`src/rtl/stream_mac_if.sv`:
```
// stream_mac_if
//   Bundles the job-control, input-beat and result handshake signals of the
//   stream_mac block.
//   master : job issuer / upstream streamer / downstream consumer side
//            (drives start, length, ivalid, dataa, datab, oready)
//   slave  : the MAC itself
//            (drives iready, ovalid, result, busy, overflow)
interface stream_mac_if #(
   parameter int DWIDTH = 8,
   parameter int AWIDTH = 32
);
   logic                     start;
   logic [31:0]              length;
   logic                     ivalid;
   logic                     iready;
   logic signed [DWIDTH-1:0] dataa;
   logic signed [DWIDTH-1:0] datab;
   logic                     ovalid;
   logic                     oready;
   logic signed [AWIDTH-1:0] result;
   logic                     busy;
   logic                     overflow;

   modport master (
      output start, length, ivalid, dataa, datab, oready,
      input  iready, ovalid, result, busy, overflow
   );

   modport slave (
      input  start, length, ivalid, dataa, datab, oready,
      output iready, ovalid, result, busy, overflow
   );
endinterface

```
`src/rtl/stream_mac.sv`:
```
// stream_mac
//   Saturating multiply-accumulate over a programmable number of signed
//   sample/coefficient pairs.  A START pulse in IDLE latches the job length;
//   beats are multiplied into a product register (stage 1) and summed into
//   a saturating accumulator one edge later (stage 2).  The final sum is
//   offered on a valid/ready result port.
//   clk   : single clock, rising edge
//   rst_n : asynchronous active-low reset, clears all state
//   s     : stream_mac_if slave port (start/length, ivalid/iready/dataa/datab,
//           ovalid/oready/result, busy, overflow)
module stream_mac #(
   parameter int DWIDTH = 8,
   parameter int AWIDTH = 32
) (
   input  logic         clk,
   input  logic         rst_n,
   stream_mac_if.slave  s
);

   typedef enum logic [1:0] {
      ST_IDLE  = 2'd0,
      ST_ACC   = 2'd1,
      ST_FLUSH = 2'd2,
      ST_OUT   = 2'd3
   } state_e;

   state_e                     state_q, state_d;
   logic [31:0]                len_q, len_d;
   logic [31:0]                cnt_q, cnt_d;
   logic signed [2*DWIDTH-1:0] prod_q, prod_d;
   logic                       prod_vld_q, prod_vld_d;
   logic signed [AWIDTH-1:0]   acc_q, acc_d;
   logic                       ovf_q, ovf_d;
   logic [AWIDTH:0]            sat_s;

   // Returns {clamped, value}: acc + sign-extended prod evaluated one bit
   // wider than the accumulator, clamped to the signed AWIDTH range.
   function automatic logic [AWIDTH:0] sat_add(
      input logic signed [AWIDTH-1:0]   acc,
      input logic signed [2*DWIDTH-1:0] prod
   );
      logic signed [AWIDTH:0] sum;
      sum = (AWIDTH+1)'(acc) + (AWIDTH+1)'(prod);
      // The two top bits disagree only when the true sum left the AWIDTH range.
      if (sum[AWIDTH] != sum[AWIDTH-1]) begin
         if (sum[AWIDTH]) begin
            sat_add = {1'b1, 1'b1, {(AWIDTH-1){1'b0}}};
         end else begin
            sat_add = {1'b1, 1'b0, {(AWIDTH-1){1'b1}}};
         end
      end else begin
         sat_add = {1'b0, sum[AWIDTH-1:0]};
      end
   endfunction

   // State and datapath registers.
   always_ff @(posedge clk or negedge rst_n) begin
      if (!rst_n) begin
         state_q    <= ST_IDLE;
         len_q      <= 32'd0;
         cnt_q      <= 32'd0;
         prod_q     <= '0;
         prod_vld_q <= 1'b0;
         acc_q      <= '0;
         ovf_q      <= 1'b0;
      end else begin
         state_q    <= state_d;
         len_q      <= len_d;
         cnt_q      <= cnt_d;
         prod_q     <= prod_d;
         prod_vld_q <= prod_vld_d;
         acc_q      <= acc_d;
         ovf_q      <= ovf_d;
      end
   end

   // Next-state and datapath update.
   always_comb begin
      state_d    = state_q;
      len_d      = len_q;
      cnt_d      = cnt_q;
      prod_d     = prod_q;
      prod_vld_d = prod_vld_q;
      acc_d      = acc_q;
      ovf_d      = ovf_q;
      sat_s      = sat_add(acc_q, prod_q);
      case (state_q)
         ST_IDLE: begin
            if (s.start) begin
               len_d      = s.length;
               cnt_d      = 32'd0;
               acc_d      = '0;
               ovf_d      = 1'b0;
               prod_vld_d = 1'b0;
               if (s.length == 32'd0) begin
                  state_d = ST_OUT;
               end else begin
                  state_d = ST_ACC;
               end
            end else begin
               state_d = ST_IDLE;
            end
         end
         ST_ACC: begin
            // Stage 2 consumes the product captured on the previous edge.
            if (prod_vld_q) begin
               acc_d = sat_s[AWIDTH-1:0];
               ovf_d = ovf_q | sat_s[AWIDTH];
            end else begin
               acc_d = acc_q;
            end
            if (s.ivalid) begin
               prod_d     = (2*DWIDTH)'(s.dataa) * (2*DWIDTH)'(s.datab);
               prod_vld_d = 1'b1;
               cnt_d      = cnt_q + 32'd1;
               if (cnt_q == len_q - 32'd1) begin
                  state_d = ST_FLUSH;
               end else begin
                  state_d = ST_ACC;
               end
            end else begin
               prod_vld_d = 1'b0;
            end
         end
         ST_FLUSH: begin
            if (prod_vld_q) begin
               acc_d = sat_s[AWIDTH-1:0];
               ovf_d = ovf_q | sat_s[AWIDTH];
            end else begin
               acc_d = acc_q;
            end
            prod_vld_d = 1'b0;
            state_d    = ST_OUT;
         end
         ST_OUT: begin
            if (s.oready) begin
               state_d = ST_IDLE;
            end else begin
               state_d = ST_OUT;
            end
         end
         default: begin
            state_d = ST_IDLE;
         end
      endcase
   end

   // Port outputs: handshake flags decode the state register only.
   always_comb begin
      s.result   = acc_q;
      s.overflow = ovf_q;
      case (state_q)
         ST_IDLE: begin
            s.iready = 1'b0;
            s.ovalid = 1'b0;
            s.busy   = 1'b0;
         end
         ST_ACC: begin
            s.iready = 1'b1;
            s.ovalid = 1'b0;
            s.busy   = 1'b1;
         end
         ST_FLUSH: begin
            s.iready = 1'b0;
            s.ovalid = 1'b0;
            s.busy   = 1'b1;
         end
         ST_OUT: begin
            s.iready = 1'b0;
            s.ovalid = 1'b1;
            s.busy   = 1'b1;
         end
         default: begin
            s.iready = 1'b0;
            s.ovalid = 1'b0;
            s.busy   = 1'b0;
         end
      endcase
   end

endmodule

```
`src/flat_wrapper.sv`:
```
// flat-port wrapper written by rule: the top's interface ports become plain ports
module stream_mac_flat 
#(
   parameter int DWIDTH = 8,
   parameter int AWIDTH = 32
)
  (clk, rst_n, s_start, s_length, s_ivalid, s_dataa, s_datab, s_oready, s_iready, s_ovalid, s_result, s_busy, s_overflow);
  stream_mac_if #(.DWIDTH(DWIDTH), .AWIDTH(AWIDTH)) s_i ();
  input  logic clk;
  input  logic rst_n;
  input wire logic [$bits(s_i.start)-1:0] s_start;
  input wire logic [$bits(s_i.length)-1:0] s_length;
  input wire logic [$bits(s_i.ivalid)-1:0] s_ivalid;
  input wire logic [$bits(s_i.dataa)-1:0] s_dataa;
  input wire logic [$bits(s_i.datab)-1:0] s_datab;
  input wire logic [$bits(s_i.oready)-1:0] s_oready;
  output wire logic [$bits(s_i.iready)-1:0] s_iready;
  output wire logic [$bits(s_i.ovalid)-1:0] s_ovalid;
  output wire logic [$bits(s_i.result)-1:0] s_result;
  output wire logic [$bits(s_i.busy)-1:0] s_busy;
  output wire logic [$bits(s_i.overflow)-1:0] s_overflow;
  assign s_i.start = s_start;
  assign s_i.length = s_length;
  assign s_i.ivalid = s_ivalid;
  assign s_i.dataa = s_dataa;
  assign s_i.datab = s_datab;
  assign s_i.oready = s_oready;
  assign s_iready = s_i.iready;
  assign s_ovalid = s_i.ovalid;
  assign s_result = s_i.result;
  assign s_busy = s_i.busy;
  assign s_overflow = s_i.overflow;
  stream_mac #(.DWIDTH(DWIDTH), .AWIDTH(AWIDTH)) u_core (.clk(clk), .rst_n(rst_n), .s(s_i));
endmodule
```
`config.mk`:
```
export PLATFORM = ihp-sg13g2
export DESIGN_NAME = stream_mac_flat
export DESIGN_NICKNAME = d
export VERILOG_FILES = /design/src/rtl/stream_mac_if.sv /design/src/rtl/stream_mac.sv /design/src/flat_wrapper.sv
export SDC_FILE = /design/constraint.sdc
export NUM_CORES = 1
export LEC_CHECK = 0
export BUFFER_PORTS_ARGS = -buffer_cell sg13g2_buf_1
export CAP_MARGIN = 20
export CORE_MARGIN = 25
export CORE_UTILIZATION = 51
export CTS_CLUSTER_DIAMETER = 100
export DETAILED_ROUTE_END_ITERATION = 10
export PLACE_DENSITY = 0.71
export SYNTH_ARGS = -nofsm -noshare
export SYNTH_HDL_FRONTEND = slang
export SYNTH_SLANG_ARGS = --single-unit
```
`constraint.sdc`:
```
create_clock -name clk -period 3.3 [get_ports clk]
set_input_delay 0.495 -clock clk [delete_from_list [all_inputs] [get_ports clk]]
set_output_delay 0.495 -clock clk [all_outputs]
set_load 0.01 [all_outputs]
```
# Word-level counts from Yosys, hierarchy flattened
# Index checks and enable logic that the tools add are counted.
[totals]
ff_bits = 116
output_inout_bits = 36
word_cells = 55
[classes]
addsub = 3
mul = 1
mux = 21
eq_ne = 8
reduce_logical = 14
bitwise = 1
[op_table]
columns = ["op", "count"]
rows = [
  ["2-to-1 mux 32 bit", 4],
  ["one-hot mux 32 bit (2 select lines)", 2],
  ["adder 32 x 16 -> 33 bit", 1],
  ["2-to-1 mux 33 bit", 1],
  ["adder 32 x 1 -> 32 bit (second input constant)", 1],
  ["== test 32 bit", 1],
  ["logical NOT 32 bit", 1],
  ["subtractor 32 x 1 -> 32 bit (second input constant)", 1],
  ["multiplier 8 x 8 -> 16 bit", 1],
  ["2-to-1 mux 2 bit", 5],
  ["OR reduction 3 bit", 3],
  ["one-hot mux 1 bit (2 select lines)", 4],
  ["one-hot mux 2 bit (4 select lines)", 1],
  ["AND reduction 2 bit", 3],
  ["AND reduction 3 bit", 2],
  ["== test 2 bit (second input constant)", 2],
  ["!= test 2 bit (second input constant)", 2],
  ["nonzero test 2 bit", 2],
  ["2-to-1 mux 1 bit", 3],
  ["one-hot mux 1 bit (3 select lines)", 1],
  ["nonzero test 3 bit", 1],
  ["== test 2 x 1 -> 1 bit (second input constant)", 1],
  ["logical NOT 2 bit", 1],
  ["!= test 2 x 1 -> 1 bit (second input constant)", 1],
  ["other kinds (3)", 3],
]

# Depth between registers and ports, before layout
# Gate-level depths: netlist (run 1).
[depth]
ltp_word = 6
mapped_depth = 23

# Worst setup path after synthesis (run 1)
# No wires, ideal clock.
[synth_path]
path_type = "in2reg"
startpoint = "input port s_dataa[5]"
endpoint = "register u_core.prod_q[14]"
t_required_ns = 3.182
arrival_time_ns = 2.900
path_stages = 21
slack_ns = 0.281
path_cell_list = "buf_2 buf_4 nand4_1 a21oi_2 xor2_1 nor2_1 a221oi_1 xnor2_1 xnor2_1 xnor2_1 a21oi_1 o21ai_1 nand3_1 buf_4 o21ai_1 nand4_1 a221oi_1 nor3_2 nor2_1 xnor2_1 mux2_1"
[synth_via]
elab_chain_cells = 1
[synth_rtl]
columns = ["item", "line_no", "rtl"]
rows = [
  ["start: declaration", "flat_wrapper.sv:14", "input wire logic [$bits(s_i.dataa)-1:0] s_dataa;"],
  ["multiplier 8 x 8 -> 16 bit", "stream_mac.sv:113", "prod_d = (2*DWIDTH)'(s.dataa) * (2*DWIDTH)'(s.datab);"],
  ["end signal: assignment", "stream_mac.sv:70", "prod_q <= prod_d;"],
  ["end: declaration", "stream_mac.sv:30", "logic signed [2*DWIDTH-1:0] prod_q, prod_d;"],
]
# No other way between the ends.
# A chain may end at the register's enable or synchronous reset.

# Worst setup path after layout (run 1)
[layout_path]
startpoint = "register u_core.acc_q[0] (netlist: u_core.s.result[0])"
endpoint = "register u_core.acc_q[5] (netlist: u_core.s.result[5])"
[layout_via]
elab_chain_cells = 5
word_cells_on_any_way = 6
cone_classes = "1 x add/sub; 1 x eq/ne; 4 x mux"
[layout_rtl]
columns = ["item", "line_no", "rtl"]
rows = [
  ["start: declaration", "stream_mac.sv:32", "logic signed [AWIDTH-1:0] acc_q, acc_d;"],
  ["start signal: assignment", "stream_mac.sv:64", "acc_q <= '0;"],
  ["start signal: assignment", "stream_mac.sv:72", "acc_q <= acc_d;"],
  ["adder 32 x 16 -> 33 bit *", "stream_mac.sv:43", "sum = (AWIDTH+1)'(acc) + (AWIDTH+1)'(prod);"],
  ["2-to-1 mux 32 bit or != test 1 bit (tied branches)", "stream_mac.sv:46, stream_mac.sv:45", ""],
  ["2-to-1 mux 33 bit *", "stream_mac.sv:45", "if (sum[AWIDTH] != sum[AWIDTH-1]) begin"],
  ["2-to-1 mux 32 bit *", "stream_mac.sv:106, stream_mac.sv:126", ""],
  ["one-hot mux 32 bit (2 select lines) *", "stream_mac.sv:87", "case (state_q)"],
]
# Every way passes the cells marked *; elsewhere a longest branch is shown, timed or not. The select of a mux whose other input is x is not followed.

==> results of run 1 <==
how the worst max path moves through the flow:
stage,from,endpoint,slack (ns)
4_1_cts,u_core.s.result[0]$_DFFE_PN0P_,u_core.s.result[2]$_DFFE_PN0P_,0.23
3_3_place_gp,s_datab[4],u_core.prod_q[14]$_DFFE_PN0P_,-0.04
2_1_floorplan,s_dataa[5],u_core.prod_q[14]$_DFFE_PN0P_,0.28
5_1_grt,u_core.s.result[0]$_DFFE_PN0P_,u_core.s.result[5]$_DFFE_PN0P_,-0.19
6_report,u_core.s.result[0]$_DFFE_PN0P_,u_core.s.result[5]$_DFFE_PN0P_,-0.02
3_5_place_dp,s_datab[4],u_core.prod_q[14]$_DFFE_PN0P_,-0.14
flip-flops by register name (all words and copies together) (netlist names):
| register | cells |
|---|---|
| u_core.len_q | 32 |
| u_core.prod_vld_q | 1 |
| u_core.s.overflow | 1 |
| u_core.s.result | 32 |
| u_core.state_q | 2 |
| u_core.cnt_q | 32 |
| u_core.prod_q | 16 |
metal layers:
layer   GRT usage  up-vias
Metal5          0        -
Metal4          0        0
Metal3      0.131      227
Metal2      0.212     4776
Metal1          -     5540
cell usage in the layout (no fill, tap or decap), drive strengths merged:
cell	n
or4	4
nor2	122
a21oi	102
o21ai	159
and2	36
nor2b	39
buf	325
a22oi	34
nand2b	40
nor4	30
dfrbpq	116
and3	9
nand3b	8
mux2	47
or2	24
nor3	46
xor2	55
nand3	48
or3	6
a21o	29
nand2	191
xnor2	132
a221oi	12
nand4	24
inv	66
tightest hold or removal path, stage by stage:
cell     delay (ns)
buf_1          0.06
nand2_1        0.04
o21ai_1        0.04
power groups by stage:
| stage | registers, mW | logic (mW) | clock network [mW] |
|---|---|---|---|
| 2_1_floorplan | 2.87 | 2.57 | 0 |
| 3_3_place_gp | 3.04 | 3.00 | 0 |
| 3_5_place_dp | 3.05 | 3.08 | 0 |
| 4_1_cts | 3.04 | 3.10 | 2.05 |
| 5_1_grt | 3.10 | 3.65 | 2.13 |
| 6_report | 3.04 | 3.27 | 2.03 |
through the flow:
| stage | TNS [ns] | setup WS, ns | instances | cell area, sq um |
|---|---|---|---|---|
| final | -0.0208 | -0.0208 | 1704 | 21900 |
| after global routing | -0.291 | -0.187 | 1704 | 21900 |
| after CTS | 0 | 0.226 | 1669 | 21600 |
| after detailed placement | -0.447 | -0.138 | 1608 | 20000 |
| after global placement | -0.111 | -0.0431 | 1608 | 20000 |
| after floorplan | 0 | 0.281 | 1494 | 19300 |
timing repair:
item,in CTS,in global routing
endpoints found under the setup margin,0,30
endpoints found under the hold margin,0,0
resized for setup,0,2
setup buffers,0,35
cells in the mapped netlist:
library cell / number
nand2_1: 186
o21ai_1: 159
xnor2_1: 132
nor2_1: 121
dfrbpq_1: 116
a21oi_1: 99
buf_1: 87
xor2_1: 55
inv_1: 54
nand3_1: 48
mux2_1: 47
nor3_1: 44
nor2b_1: 38
nand2b_1: 37
and2_1: 36
a22oi_1: 34
a21o_1: 29
buf_2: 28
nor4_1: 27
nand4_1: 24
or2_1: 24
a221oi_1: 12
and3_1: 9
buf_4: 8
nand3b_1: 8
or3_1: 6
nand2_2: 5
buf_8: 4
or4_1: 4
a21oi_2: 3
nand2b_2: 3
nor4_2: 3
nor3_2: 2
nor2_2: 1
nor2b_2: 1
kinds of logic (layout without fill, tap and decap cells):
logic type,count (synthesis),count (layout),share of synthesized area
multiplexers,47,47,0.0441
AND/OR/NAND/NOR,627,627,0.280
AO/OA/AOI/OAI,336,336,0.170
XOR/XNOR,187,187,0.140
buffers and inverters,181,391,0.0718
flip-flops,116,116,0.294
layout make-up:
| cell class | count | area (sq um) |
|---|---|---|
| sequential | 116 | 5680 |
| inverter | 54 | 294 |
| multi-input combinational | 1197 | 12300 |
| clock inverter | 12 | 65.3 |
| fill | 2098 | 15500 |
| timing repair buffer | 276 | 2060 |
| clock buffer | 49 | 1500 |
==> summary.md, run 1 <==
| Metric | Value |
|---|---|
| Largest net degree at the start of global routing | 17 |
| Mapped Area | 19300 sq um |
| Clock buffer depth | 3 |
| Tap Count | 0 |
| Synth area leader | dfrbpq_1 |
| Clk pin slew, worst setup/hold paths | 0.02 ns |
| Fin crit share | 1.01 |
| Overall Global Routing Usage | 0.0838 |
| Slowest stage cell, crit path | a221oi_1 |
| Most common cell on crit path | buf_1 |
| Seq pwr share | 0.364 |
| Hold Path Class | primary input to flip-flop |
| Final setup fails | 1 |
| P_int | 5.61 mW |
| Hold Crit Depth | 3 |
| DP HPWL | 29.9 mm |
| Worst Hold Launch | s_length[0] |
| Final Hold Viols | 0 |
| Hold Path Sink | u_core.len_q[0]$_DFFE_PN0P_ |
| CP Class | flip-flop to flip-flop |
| Count of state elements after synthesis | 116 |
| Synthesis-to-layout area growth | 13.1% |
| Metal4 WL | 1.16 mm |
| Number of port buffers | 88 |
| Total gr overflow | 0 |
| Initial Util | 0.518 |
| Yosys cell types | 35 |
| Area contributors post-synth | dfrbpq_1 (29%), xnor2_1 (9.9%), o21ai_1 (7.5%) |
| Flop-to-flop setup slack | -0.02 ns |
| Crit path setup slack, layout | -0.0208 ns |
| ANT nets after route | 0 |
| Synth Warn # | 1 |
| Worst Path Arrival | 3.56 ns |
| Max FO, Critical Path | 5 |
| Relative slew slack | 0.840 |
| Via/cell ratio | 6.19 |
| Tightest Pin Transition | 0.401 ns |
| Crit path buffers/inverters | 27 |
| Hold_buf cts | 0 |
| Drt initial violations | 683 |
| Uppermost layer routed | Metal4 |
| Max-cap violation count | 0 |
| Fmax | 301 MHz |
| Synth top area share | 0.294 |
| Root buffer cell | buf_8 |
| Comb pwr share | 0.392 |
| Slowest Stage Delay on Critical Path | 0.23 ns |
| # rows | 51 |
| Status | finished, violations left |
| PD cells | 381 nW/um^2 |
| Violated checks | fanout limit, setup timing |
| Clock share of power | 0.244 |
| Shortest period the worst path allows | 3.32 ns |
| Crit-path leading delay family | buffers and inverters |
| Switching power | 2.74 mW |
| Drt total wl | 38.6 mm |
| Clk sinks | 116 |
| CP startpoint kind | flip-flop |
| Initial antenna violation count | 0 |
| Required @ worst endpoint | 3.54 ns |
| # DRC | 0 |
| DIE WIDTH | 245 um |
| Post-synth net total | 1547 |
| Reg-to-reg critical path endpoint | u_core.s.result[5]$_DFFE_PN0P_ |
| Switch share | 0.328 |
| # IOs | 89 |
| R2R depth | 36 |
| Pwr Total | 8.35 mW |
| Syn Area/Cell | 13.0 sq um |
| Vias in the first global route | 10146 |
| WHS | 0.297 ns |
| Leak Pwr | 1080 nW |
| Detail Route Metal3 WL | 16.8 mm |
| WL Metal2 | 20.6 mm |
| Num CTS Buffers | 49 |
| Worst VDD drop | 0.0194 V |
| Routability cong. | 0.509 |
| Antenna Cells | 0 |
| Die area | 59900 sq um |
| CP Capture Type | flip-flop |
| Worst skew pair latency | 0.37 ns |
| Die Y | 245 um |
| CTS tree | built |
| Final #Nets | 1747 |
| Cells after Synth | 1494 |
| First-pass GRT wire length | 61.4 mm |
| Vias | 10543 |
| Worst Clk Skew | 0.0120 ns |
| Startpoint of the worst register-to-register path | u_core.s.result[0]$_DFFE_PN0P_ |
| H-Tree Level Count | 5 |
| Pins over their fanout limit | 1 |
| Post-layout util | 0.585 |
| Layout cell share with drive strength beyond 1 | 0.0487 |
| First-pass DRT Iterations | 5 |
| Max-slew violation count | 0 |
| Register area share after synthesis | 0.294 |
| Crit. path cell count | 36 |
| Core Region | 37400 sq um |
| Avg WL per Cell | 22.6 um |
(Power assumes the default switching activity.)
==> run 2, diff against run 1 <==
--- a/config.mk
+++ b/config.mk
@@ -5,11 +5,13 @@
 export SDC_FILE = /design/constraint.sdc
 export NUM_CORES = 1
 export LEC_CHECK = 0
+export ABC_AREA = 1
 export BUFFER_PORTS_ARGS = -buffer_cell sg13g2_buf_1
 export CAP_MARGIN = 20
 export CORE_MARGIN = 25
 export CORE_UTILIZATION = 51
 export CTS_CLUSTER_DIAMETER = 100
+export CTS_CLUSTER_SIZE = 7
 export DETAILED_ROUTE_END_ITERATION = 10
 export PLACE_DENSITY = 0.71
 export SYNTH_ARGS = -nofsm -noshare
==> run 2 against run 1 <==
The run ends with fanout limit unresolved; utilization rose by 1.4 points; wire length down 14%; area after synthesis down 8.6%; register-to-register slack improved by 0.26 ns; sequential power is 6.9% lower; non-clock buffer count decreased by 97.
==> summary.md, run 2 <==
| Metric | Value |
|---|---|
| Status | finished, violations left |
| Violated checks | fanout limit |
| Die Y | 236 um |
| Area post-placement | 18400 sq um |
| Avg WL per Cell | 19.8 um |
| H-Tree Level Count | 5 |
| Post-layout util | 0.599 |
| DIE WIDTH | 236 um |
| Crit-path leading delay family | simple AND/OR/NAND/NOR gates |
| Required @ worst endpoint | 3.54 ns |
| Hold_buf cts | 0 |
| Layout fillers | 1942 |
| Setup total negative slack | 0 ns |
| R2R depth | 21 |
| DP HPWL | 26.4 mm |
| Worst Clk Skew | 0.00659 ns |
| Shortest period the worst path allows | 3.06 ns |
| PD cells | 404 nW/um^2 |
| Slowest Stage Delay on Critical Path | 0.23 ns |
| Layout cell share with drive strength beyond 1 | 0.0559 |
| Design area | 20200 sq um |
| Worst skew pair latency | 0.36 ns |
| Clock share of power | 0.248 |
| CTS tree | built |
| Comb pwr share | 0.404 |
| Max-slew violation count | 0 |
| Post-synth net total | 1545 |
| Max FO, Critical Path | 4 |
| CP Class | flip-flop to flip-flop |
| Crit. path cell count | 21 |
| Mapped Area | 17700 sq um |
| Critical Path, Cell by Cell | nor3_2 -> nand4_1 -> nor2_2 -> nand4_1 -> nor3_2 -> nand4_1 -> nor2_2 -> nand4_1 -> nor2_2 -> nand3_1 -> nor2_2 -> nand4_1 -> nor2_2 -> nand3_1 -> nand2_1 -> nand2_1 -> nand2_1 -> nand2_1 -> nor3_2 -> nand3_1 -> a21oi_2 |
| Register area share after synthesis | 0.321 |
| Dpl ws | 0.235 ns |
| Hold Path Class | flip-flop to flip-flop |
| Num CTS Buffers | 49 |
| Crit path setup slack, layout | 0.241 ns |
| Switch share | 0.334 |
| Initial Util | 0.525 |
| Commonest non-fill, non-tap cell in the layout | nand2_1 |
| Pins over their fanout limit | 1 |
| Syn Area/Cell | 11.9 sq um |
| Area contributors post-synth | dfrbpq_1 (32%), nand2_1 (16%), xnor2_1 (11%) |
| Root buffer cell | buf_8 |
| Count of state elements after synthesis | 116 |
| Synth Warn # | 1 |
| Overall Global Routing Usage | 0.0791 |
| Synth top area share | 0.321 |
| Largest net degree at the start of global routing | 17 |
| Antenna Cells | 0 |
| # DRC | 0 |
| Most frequent cells in the layout | nand2_1 (392), inv_1 (195), buf_1 (178) |
| Routability cong. | 0.505 |
| Tightest Pin Transition | 0.392 ns |
| Leak Pwr | 939 nW |
| First-pass DRT Iterations | 4 |
| Worst VDD drop | 0.0154 V |
| Clock buffer depth | 3 |
| CP Capture Type | flip-flop |
| Synth area leader | dfrbpq_1 |
| Crit path buffers/inverters | 0 |
| Worst Path Arrival | 3.30 ns |
| ANT nets after route | 0 |
| CP startpoint kind | flip-flop |
| Tap Count | 0 |
| # IOs | 89 |
| # rows | 48 |
| Cells after Synth | 1492 |
| Final #Nets | 1725 |
| WHS | 0.292 ns |
| Total gr overflow | 0 |
| First-pass GRT wire length | 53.9 mm |
| Finished Layout Cells | 1682 |
| Placed Cells | 1599 |
| Via/cell ratio | 5.59 |
| Vias in the first global route | 9285 |
| Core Region | 33700 sq um |
| Pwr Total | 8.15 mW |
| Relative slew slack | 0.844 |
| Number of port buffers | 88 |
| Clk pin slew, worst setup/hold paths | 0.02 ns |
| Final Hold Viols | 0 |
| Drt initial violations | 514 |
| Vias | 9408 |
| Yosys cell types | 32 |
| Drt total wl | 33.3 mm |
| Commonest cells post-synth | nand2_1 (394), inv_1 (183), nor2_1 (137) |
| Hold Crit Depth | 2 |
| Synthesis-to-layout area growth | 14.2% |
| Synth Flop Type | dfrbpq_1 |
| Seq pwr share | 0.348 |
| Switching power | 2.72 mW |
| Die area | 55800 sq um |
| Clk sinks | 116 |
| Fmax | 327 MHz |
| Final setup fails | 0 |
| P_int | 5.43 mW |
| Most frequent cell after synthesis | nand2_1 |
| Initial antenna violation count | 0 |
| Fin crit share | 0.927 |
| Max-cap violation count | 0 |
| Slowest stage cell, crit path | nand4_1 |
==> run 2: changes by cell type after synthesis, moves of 21 or more <==
cell	delta
nand2_1	+208
inv_1	+129
a22oi_1	-28
buf_1	-40
and2_1	-29
buf_2	-28
nor3_1	-22
or2_1	-21
a21o_1	-23
o21ai_1	-61
mux2_1	-46
==> run 2: final cells by class <==
cell class              count  area, sq um  area share
clock buffers              49         1500      0.0745
clock inverters            12         65.3     0.00324
inverters                 189         1040      0.0515
multi-input cells        1137        10600       0.525
flip-flops and latches    116         5690       0.282
repair buffers            179         1300      0.0644
==> run 2: path summary, 6_finish.rpt <==
| path | from | end | slack (ns) |
|---|---|---|---|
| min in group asynchronous | rst_n | u_core.prod_q[9]$_DFFE_PN0P_ | 0.60 |
| setup reg to reg | u_core.len_q[2]$_DFFE_PN0P_ | u_core.state_q[1]$_DFFE_PN0P_ | 0.24 |
| hold reg to reg | u_core.s.overflow$_DFFE_PN0P_ | u_core.s.overflow$_DFFE_PN0P_ | 0.29 |
| max in group asynchronous | rst_n | u_core.cnt_q[6]$_DFFE_PN0P_ | 1.94 |
| setup / recovery | u_core.len_q[2]$_DFFE_PN0P_ | u_core.state_q[1]$_DFFE_PN0P_ | 0.24 |
| hold / removal | u_core.s.overflow$_DFFE_PN0P_ | u_core.s.overflow$_DFFE_PN0P_ | 0.29 |
==> run 2: what timing repair did <==
action | CTS | global route
endpoints found under the setup margin | 0 | 30
setup buffers | 0 | 22
gates resized for setup | 0 | 10
==> run 2: layer usage <==
metal	GRT usage	up-vias	wire length [um]
Metal1	-	5110	-
Metal2	0.206	4103	18700
Metal3	0.119	195	13500
Metal4	0.000394	0	1140
Metal5	0	-	0
==> run 2: power groups by stage <==
stage / combinational, mW / clock (mW) / sequential [mW]
2_1_floorplan: 2.62 / 0 / 2.80
3_3_place_gp: 3.19 / 0 / 2.84
3_5_place_dp: 3.25 / 0 / 2.85
4_1_cts: 3.28 / 2.03 / 2.84
5_1_grt: 3.75 / 2.11 / 2.89
6_report: 3.29 / 2.02 / 2.83
==> run 2: logic make-up after synthesis <==
| logic type | share of synthesized area |
|---|---|
| mux | 0.00215 |
| xor+xnor | 0.157 |
| buf+inv | 0.0811 |
| flops | 0.321 |
| simple gates | 0.331 |
| compound gates | 0.107 |
==> run 2: worst reg2reg max path, stage delays in order (launching register included) <==
cell      delay (ns)
dfrbpq_2        0.19
nor3_2          0.10
nand4_1         0.22
nor2_2          0.14
nand4_1         0.17
nor3_2          0.14
nand4_1         0.23
nor2_2          0.12
nand4_1         0.17
nor2_2          0.11
nand3_1         0.19
nor2_2          0.11
nand4_1         0.16
nor2_2          0.12
nand3_1         0.18
nand2_1         0.08
nand2_1         0.06
nand2_1         0.05
nand2_1         0.07
nor3_2          0.11
nand3_1         0.13
a21oi_2         0.07
